## src/rtl/key_scan_pkg.sv

```systemverilog
// Shared types and helpers for the key_scan push-button front end.
package key_scan_pkg;

    typedef enum logic [1:0] {
        IDLE         = 2'd0,
        PRESS_WAIT   = 2'd1,
        HELD         = 2'd2,
        RELEASE_WAIT = 2'd3
    } ch_state_t;

    // Divide first so large clock rates times long hold times stay inside 32 bits.
    function automatic int cyc_from_ms(input int clk_hz, input int ms);
        return (clk_hz / 1000) * ms;
    endfunction

endpackage

```

## src/rtl/key_scan_ch.sv

```systemverilog
// One push-button channel: synchronizer, debounce FSM and hold timer.
// Optional long-press detection is built when KEY_SCAN_LONG_PRESS_EN is defined.
module key_scan_ch
    import key_scan_pkg::*;
#(
    parameter int DEBOUNCE_CYC = 4,
    parameter int LONG_CYC     = 10
) (
    input  logic sys_clk,
    input  logic sys_rst,
    input  logic key_n,
    output logic level,
    output logic press_pulse,
    output logic release_pulse,
    output logic long_pulse
);

    localparam int DEB_W = $clog2(DEBOUNCE_CYC + 1);
    localparam logic [DEB_W-1:0] DEB_MAX  = DEB_W'(DEBOUNCE_CYC);
    localparam logic [DEB_W-1:0] DEB_LAST = DEB_W'(DEBOUNCE_CYC - 1);

    function automatic logic [DEB_W-1:0] deb_inc(input logic [DEB_W-1:0] v);
        return (v >= DEB_MAX) ? DEB_MAX : v + 1'b1;
    endfunction

    logic      sync_p0;
    logic      sync_p1;
    logic      pressed;
    ch_state_t state;
    logic [DEB_W-1:0] deb_cnt;
    logic      accept_press;

    // Synchronizer stores the inverted key so a cleared flop means "released".
    always_ff @(posedge sys_clk or posedge sys_rst) begin
        if (sys_rst) begin
            sync_p0 <= 1'b0;
            sync_p1 <= 1'b0;
        end else begin
            sync_p0 <= ~key_n;
            sync_p1 <= sync_p0;
        end
    end

    assign pressed      = sync_p1;
    assign accept_press = (state == PRESS_WAIT) && pressed && (deb_cnt == DEB_LAST);

    always_ff @(posedge sys_clk or posedge sys_rst) begin
        if (sys_rst) begin
            state         <= IDLE;
            deb_cnt       <= '0;
            level         <= 1'b0;
            press_pulse   <= 1'b0;
            release_pulse <= 1'b0;
        end else begin
            press_pulse   <= 1'b0;
            release_pulse <= 1'b0;
            case (state)
                IDLE: begin
                    if (pressed) begin
                        state   <= PRESS_WAIT;
                        deb_cnt <= '0;
                    end
                end
                PRESS_WAIT: begin
                    if (!pressed) begin
                        state <= IDLE;
                    end else if (deb_cnt == DEB_LAST) begin
                        state       <= HELD;
                        level       <= 1'b1;
                        press_pulse <= 1'b1;
                    end else begin
                        deb_cnt <= deb_inc(deb_cnt);
                    end
                end
                HELD: begin
                    if (!pressed) begin
                        state   <= RELEASE_WAIT;
                        deb_cnt <= '0;
                    end
                end
                RELEASE_WAIT: begin
                    if (pressed) begin
                        state <= HELD;
                    end else if (deb_cnt == DEB_LAST) begin
                        state         <= IDLE;
                        level         <= 1'b0;
                        release_pulse <= 1'b1;
                    end else begin
                        deb_cnt <= deb_inc(deb_cnt);
                    end
                end
                default: state <= IDLE;
            endcase
        end
    end

`ifdef KEY_SCAN_LONG_PRESS_EN
    localparam int HOLD_W = $clog2(LONG_CYC + 1);
    localparam logic [HOLD_W-1:0] HOLD_MAX  = HOLD_W'(LONG_CYC);
    localparam logic [HOLD_W-1:0] HOLD_LAST = HOLD_W'(LONG_CYC - 1);

    function automatic logic [HOLD_W-1:0] hold_inc(input logic [HOLD_W-1:0] v);
        return (v >= HOLD_MAX) ? HOLD_MAX : v + 1'b1;
    endfunction

    logic [HOLD_W-1:0] hold_cnt;
    logic              long_fired;

    // Hold time accumulates only in HELD, so short release glitches pause it.
    always_ff @(posedge sys_clk or posedge sys_rst) begin
        if (sys_rst) begin
            hold_cnt   <= '0;
            long_fired <= 1'b0;
            long_pulse <= 1'b0;
        end else begin
            long_pulse <= 1'b0;
            if (accept_press) begin
                hold_cnt   <= '0;
                long_fired <= 1'b0;
            end else if (state == HELD) begin
                if ((hold_cnt == HOLD_LAST) && !long_fired) begin
                    long_pulse <= 1'b1;
                    long_fired <= 1'b1;
                end
                hold_cnt <= hold_inc(hold_cnt);
            end
        end
    end
`else
    assign long_pulse = 1'b0;
`endif

endmodule

```

## src/rtl/key_scan.sv

```systemverilog
// Multi-channel debounced push-button scanner with press/release/long events.
// Optional long-press detection is built when KEY_SCAN_LONG_PRESS_EN is defined.
module key_scan
    import key_scan_pkg::*;
#(
    parameter int NUM_KEYS    = 2,
    parameter int CLK_HZ      = 27_000_000,
    parameter int DEBOUNCE_MS = 20,
    parameter int LONG_MS     = 1000
) (
    input  logic                sys_clk,
    input  logic                sys_rst,
    input  logic [NUM_KEYS-1:0] key_n,
    output logic [NUM_KEYS-1:0] key_level,
    output logic [NUM_KEYS-1:0] key_press,
    output logic [NUM_KEYS-1:0] key_release,
    output logic [NUM_KEYS-1:0] key_long
);

    localparam int DEBOUNCE_CYC = cyc_from_ms(CLK_HZ, DEBOUNCE_MS);
    localparam int LONG_CYC     = cyc_from_ms(CLK_HZ, LONG_MS);

    for (genvar i = 0; i < NUM_KEYS; i++) begin : g_ch
        key_scan_ch #(
            .DEBOUNCE_CYC(DEBOUNCE_CYC),
            .LONG_CYC    (LONG_CYC)
        ) u_ch (
            .sys_clk      (sys_clk),
            .sys_rst      (sys_rst),
            .key_n        (key_n[i]),
            .level        (key_level[i]),
            .press_pulse  (key_press[i]),
            .release_pulse(key_release[i]),
            .long_pulse   (key_long[i])
        );
    end

endmodule

```

## config.mk

```make
export PLATFORM = asap7
export DESIGN_NAME = key_scan
export DESIGN_NICKNAME = d
export VERILOG_FILES = /design/src/rtl/key_scan_pkg.sv /design/src/rtl/key_scan_ch.sv /design/src/rtl/key_scan.sv
export SDC_FILE = /design/constraint.sdc
export NUM_CORES = 1
export LEC_CHECK = 0
export BUFFER_PORTS_ARGS = -buffer_cell BUFx3_ASAP7_75t_R
export CAP_MARGIN = 20
export CORE_MARGIN = 1.2
export CORE_UTILIZATION = 31
export CORNER = TC
export CTS_CLUSTER_DIAMETER = 10
export DETAILED_ROUTE_END_ITERATION = 8
export SLEW_MARGIN = 0
export SYNTH_ARGS = -nofsm -noshare
export SYNTH_HDL_FRONTEND = slang
export SYNTH_SLANG_ARGS = --single-unit
```

## constraint.sdc

```tcl
# times in ps, capacitances in fF
create_clock -name sys_clk -period 423 [get_ports sys_clk]
set_clock_uncertainty 5 [all_clocks]
set_input_delay 0 -clock sys_clk [delete_from_list [all_inputs] [get_ports sys_clk]]
set_output_delay 0 -clock sys_clk [all_outputs]
set_load 2 [all_outputs]
```

==> results of run 1 <==
[power by group]
group	internal [mW]	switching, mW
registers	0.0988	0.00920
clock network	0.0261	0.0501
logic	0.0122	0.0187
total	0.137	0.0780
[kinds of logic after synthesis]
group                  Yosys count  share of synthesized area
buffers and inverters           74                     0.0851
AO/OA/AOI/OAI                   85                      0.204
other                            2                    0.00181
AND/OR/NAND/NOR                123                      0.251
XOR/XNOR                        11                     0.0364
flip-flops                      54                      0.422
[metal layers]
layer  vias up  track usage  routed length (µm)
M1        1294            -                   -
M2        1931        0.115                 377
M3         148       0.0973                 432
M4           7       0.0142                  62
M5           0       0.0115                  12
M6           0            0                   0
M7           -            0                   0
[critical path, stage by stage, from the launching register on]
cell	delay (ps)
DFFASRHQNx1	84
OR5x1	83
OR3x1	66
OR5x1	56
XOR2x2	35
AND2x2	19
[cells in the mapped netlist, types with 7 or more instances]
cell type	instances	share of area
AND2x2	14	0.025
AO21x1	19	0.034
AO221x1	8	0.024
AOI21x1	8	0.019
BUFx2	19	0.029
DFFASRHQNx1	54	0.42
INVx1	50	0.045
NAND2x1	12	0.022
NOR2x1	16	0.029
OA211x2	16	0.039
OA21x2	12	0.025
OAI21x1	10	0.024
OR2x2	8	0.014
OR3x1	19	0.034
OR4x1	20	0.042
OR5x1	12	0.029
XOR2x2	7	0.023
[area by class of cell]
type / instances / area, µm² / area share
Multi-Input combinational cell: 219 / 23.8 / 0.438
Sequential cell: 54 / 20.5 / 0.377
Tap cell: 90 / 2.62 / 0.0483
Tie cell: 56 / 2.45 / 0.0451
Inverter: 51 / 2.29 / 0.0421
Timing Repair Buffer: 24 / 2.00 / 0.0367
Clock buffer: 6 / 0.583 / 0.0107
Clock inverter: 2 / 0.160 / 0.00295
[per-stage QoR]
stage | hold WS [ps] | area (µm²) | util
after floorplan | -11.3 | 50.8 | -
after global placement | 3.26 | 52.8 | 0.350
after detailed placement | 3.35 | 52.8 | 0.350
after CTS | 1.67 | 54.4 | 0.360
after global routing | 4.80 | 54.4 | 0.360
final | -1.05 | 54.4 | 0.360
[sequential cells by signal, indices dropped and copies added, names as in the netlist]
signal	flops
g_ch.u_ch.press_pulse	2
g_ch.u_ch.state	4
g_ch.u_ch.level	2
g_ch.u_ch.pressed	2
g_ch.u_ch.sync_p0	2
g_ch.u_ch.deb_cnt	40
g_ch.u_ch.release_pulse	2
[placed cells by master, fill, tap and decap left out, drive strengths merged]
cell type	count
AO211	1
AND4	2
NOR3	3
TIELO	2
AND3	7
OA22	1
OA211	16
OA21	12
OAI22	3
AO22	6
OR2	9
OR3	19
AOI21	8
NOR2	16
OR4	21
AO21	19
NAND2	13
OAI21	10
XNOR2	4
AND5	3
AND2	14
TIEHI	54
OA221	1
DFFASRHQN	54
INV	53
XOR2	7
NAND3	3
OR5	13
BUF	30
AO221	8
[worst paths after layout]
kind / from / end / slack, ps / depth (start not counted)
setup / recovery: g_ch[0].u_ch.deb_cnt[0] / g_ch[0].u_ch.deb_cnt[16] / 54 / 5
hold / removal: sys_rst / g_ch[0].u_ch.sync_p0 / -1 / 3
setup reg to reg: g_ch[0].u_ch.deb_cnt[0] / g_ch[0].u_ch.deb_cnt[16] / 54 / 5
hold reg to reg: g_ch[0].u_ch.sync_p0 / g_ch[0].u_ch.pressed / 38 / 1
max in group asynchronous: sys_rst / g_ch[0].u_ch.deb_cnt[18] / 365 / 3
min in group sys_clk: key_n[1] / g_ch[1].u_ch.sync_p0 / 11 / 7
[timing repair]
action	in CTS	in global routing
gates resized for setup	0	0
hold buffers	11	0
setup buffers	0	0
hold endpoints to repair	56	0
endpoints found under the setup margin	0	0
==> flow_summary.toml, run 1 <==
[detailed_routing]
drt_wl_total_um = 885
vias_per_cell = 6.73
vias = 3380
remaining_drc_errors = 0
drtIter0Drc = 104
dr.pass1.iters = 3
wire_per_inst_um = 1.76
final_antenna_net_count = 0

[sta]
holdWs_ps = -1.05
period_needed_ps = 369
fin_ws_ps = 54.0
finalSetupTns_ps = 0
min_period_over_period = 0.872
fmax_mhz = 2710
tightestPinTransition_ps = 237
rsz0062_at_grt = "no"
slew-limit-headroom = 0.259
slew_violations = 0
hold_violations = 1
finalSetupViolations = 0

[clock_tree]
clockBufferDepth = 2
htreeDepth = 2
clk_pin_slew_ps = 31
cts_tree = "built"
cts_buffers = 5
clock_latency_ps = 61
cts_num_sinks = 54
clockRootBuffer = "BUFx4"

[run]
maxCapViolCount = 0

[finish]
final_cells = 502
finalNetCount = 415
diodes = 0
drive_gt1_frac = 0.255
area_growth_pct = 12.2
fillerInstances = 711

[status]
status = "finished with violations"
violations = "negative hold slack"

[logic_synthesis]
yosysWarnings = 1
syn-cell-area_um2 = 48.5
ys_seq_area_frac = 0.422
synth_cell_type_count = 39
async_flop_share = 1.00
avgSynthCellArea_um2 = 0.139
synthCells = 349
yosys_most_used_dff = "DFFASRHQNx1"
ys_seq_elements = 54

[die]
io_pins = 12
num_rows = 45
initial_core_util = 0.321
die_h_um = 14.9
coreArea_um2 = 151
die_width_um = 14.9
dieArea_um2 = 222

[power_and_ir_drop]
vdd_drop_max_v = 0.00115
power_density_mw_per_mm2 = 3960
total_power_uw = 215
p_leak_nw = 38.2

[global_route]
groute.usage.overall = 0.0490
grt_max_degree = 55
grt_pass1_vias = 3117
grt_overflow = 0
grt_first_pass_wirelength_um = 1460

[critical_path]
start_kind = "register"
path_max_fanout = 10
critPathKind = "reg2reg"
arrival_ps = 409
required_ps = 463
cp-end-kind = "register"

[min_path]
min_path_type = "in2async"

[placement]
dp.cells = 483
portBuffers = 9
pre_cts_slack_ps = 62.4
hpwlAfterDp_um = 619
gp_congestion = 0.543
No activity file was read; power rests on OpenSTA's default activity.
==> run 2: changes to the inputs <==
- ABC_AREA: not set -> 1
==> flow_summary.toml, run 2 <==
[status]
status = "complete, no violations"

[logic_synthesis]
synth_comb_area_leader = "simple AND/OR/NAND/NOR gates"
synth_common_cells = "INVx1 (60), DFFASRHQNx1 (54), NOR2x1 (52)"
ys_seq_area_frac = 0.368
synth_compound_area_frac = 0.173
yosys_most_used_dff = "DFFASRHQNx1"
async_flop_share = 1.00
synth_cell_type_count = 31
yosys.area_share.simple = 0.310
ys_top_cells_by_area = "DFFASRHQNx1 (37%), OAI21x1 (8.8%), NOR2x1 (8.2%)"
ys_seq_elements = 54
synth_xor_xnor_area_share = 0.0720
syn-cell-area_um2 = 55.7
yosysWarnings = 1
yosysMostFrequentCell = "INVx1"
synthCells = 411
synth_fa_ha_area_frac = 0
yosysTopAreaCellShare = 0.368
yosysTopAreaCell = "DFFASRHQNx1"
avgSynthCellArea_um2 = 0.136

[die]
coreArea_um2 = 176
initial_core_util = 0.316
dieArea_um2 = 250
die_h_um = 15.8
die_width_um = 15.8
io_pins = 12
num_rows = 49

[critical_path]
r2r_start = "g_ch[1].u_ch.deb_cnt[0]"
cp.buffers_inverters = 1
arrival_ps = 387
slowest_delay_ps = 84
start_kind = "register"
path_cells = "NOR2x2 > NAND2x2 > NOR2x2 > NAND3x1 > OAI21x1 > BUFx3 > NAND2x1 > OAI21x1"
slowest_stage = "DFFASRHQNx1"
required_ps = 473
cp-end-kind = "register"
critPathKind = "reg2reg"
critPathLaunch = "g_ch[1].u_ch.deb_cnt[0]"
path_max_fanout = 17
crit_family = "simple AND/OR/NAND/NOR gates"

[clock_tree]
cts-resized-gates = 0
cts_tree = "built"
htreeDepth = 2
cts_hold_buf = 11
postCtsSetupBuffers = 0
cts_buffers = 5
cts_num_sinks = 54
clock_latency_ps = 60
clk_pin_slew_ps = 31
clockBufferDepth = 2
clockRootBuffer = "BUFx4"

[finish]
largest_reg_flops = 40
mostFrequentLayoutCell = "INVx1"
area_growth_pct = 11.8
fillerInstances = 829
stdcell_area_um2 = 62.2
diodes = 0
regMostFlops = "g_ch.u_ch.deb_cnt"
final_cell_mix = "INVx1 (59), DFFASRHQNx1 (54), TIEHIx1 (54), NOR2x1 (52), NAND2x1 (51)"
top_regs = "g_ch.u_ch.deb_cnt x40, g_ch.u_ch.state x4"
drive_gt1_frac = 0.192
finalNetCount = 482

[detailed_routing]
drtIter0Drc = 63
wire_per_inst_um = 1.56
remaining_drc_errors = 0
drt_wl_total_um = 899
dr.pass1.iters = 2
vias_per_cell = 5.96
final_antenna_net_count = 0
vias = 3440

[sta]
slew-limit-headroom = 0.246
rsz0062_at_grt = "no"
finalSetupTns_ps = 0
finalSetupViolations = 0
fmax_mhz = 2960
tightestPinTransition_ps = 241
hold_violations = 0
period_needed_ps = 338
min_period_over_period = 0.798
slew_violations = 0

[power_and_ir_drop]
p_leak_nw = 43.5
power_density_mw_per_mm2 = 4140
vdd_drop_max_v = 0.00166

[run]
maxCapViolCount = 0

[placement]
place_area_um2 = 60.6
gp_congestion = 0.542
hpwlAfterDp_um = 675
portBuffers = 9

[global_route]
grt_first_pass_wirelength_um = 1540
grt_overflow = 0
grt_max_degree = 55
groute.usage.overall = 0.0464
grt_pass1_vias = 3239

[min_path]
min_path_type = "in2async"
## run 2: logic make-up (layout without fill, tap and decap cells)
family,count (synthesis),count (layout)
buffers and inverters,80,94
AND/OR/NAND/NOR,170,170
flip-flops,54,54
other,2,56
AO/OA/AOI/OAI,80,80
XOR/XNOR,25,25
## run 2: layer usage
metal	part of all wire	track usage	vias up	routed length, µm
M4	0.041	0.00681	6	37
M2	0.44	0.112	1988	398
M7	0	0	-	0
M5	0.014	0.0112	0	13
M1	-	-	1373	-
M3	0.50	0.0951	73	449
M6	0	0	0	0
## run 2: through the flow
step / util / hold WS (ps) / power [mW] / setup slack, ps / instances
final: 0.353 / 1.48 / 0.258 / 85.5 / 577
after CTS: 0.353 / 6.15 / 0.260 / 85.1 / 577
after floorplan: - / -11.3 / 0.170 / 134 / 465
after global routing: 0.353 / 12.0 / 0.268 / 72.5 / 577
after global placement: 0.343 / 3.57 / 0.174 / 90.5 / 558
after detailed placement: 0.343 / 3.72 / 0.174 / 85.1 / 558
## run 2: final cells by class
cell class                 count  area, µm²  area share
clock buffer                   7      0.787      0.0126
clock inverter                 1      0.102     0.00164
inverter                      63       2.83      0.0454
multi-input combinational    275       30.9       0.496
sequential                    54       20.5       0.329
tap                           98       2.86      0.0459
tie                           56       2.45      0.0394
timing repair buffer          23       1.85      0.0297
## run 2: final timing paths
kind / cells after the start / slack, ps / end
setup / recovery: 8 / 85 / g_ch[1].u_ch.deb_cnt[3]
hold / removal: 3 / 1 / g_ch[1].u_ch.press_pulse
setup reg to reg: 8 / 85 / g_ch[1].u_ch.deb_cnt[3]
hold reg to reg: 1 / 40 / g_ch[0].u_ch.pressed
max in group asynchronous: 3 / 363 / g_ch[0].u_ch.deb_cnt[1]
min in group sys_clk: 7 / 13 / g_ch[0].u_ch.sync_p0
## run 2: tightest hold or removal path, cell delays in order
cell and delay (ps):
BUFx2 15, BUFx3 17, INVx2 81
## run 2: power by group
| part | switching (mW) | total [mW] | internal, mW | leakage [nW] |
|---|---|---|---|---|
| clock | 0.0501 | 0.0855 | 0.0354 | 1.10 |
| sequential | 0.0107 | 0.111 | 0.100 | 7.92 |
| combinational | 0.0400 | 0.0617 | 0.0216 | 34.5 |
| total | 0.101 | 0.258 | 0.157 | 43.5 |
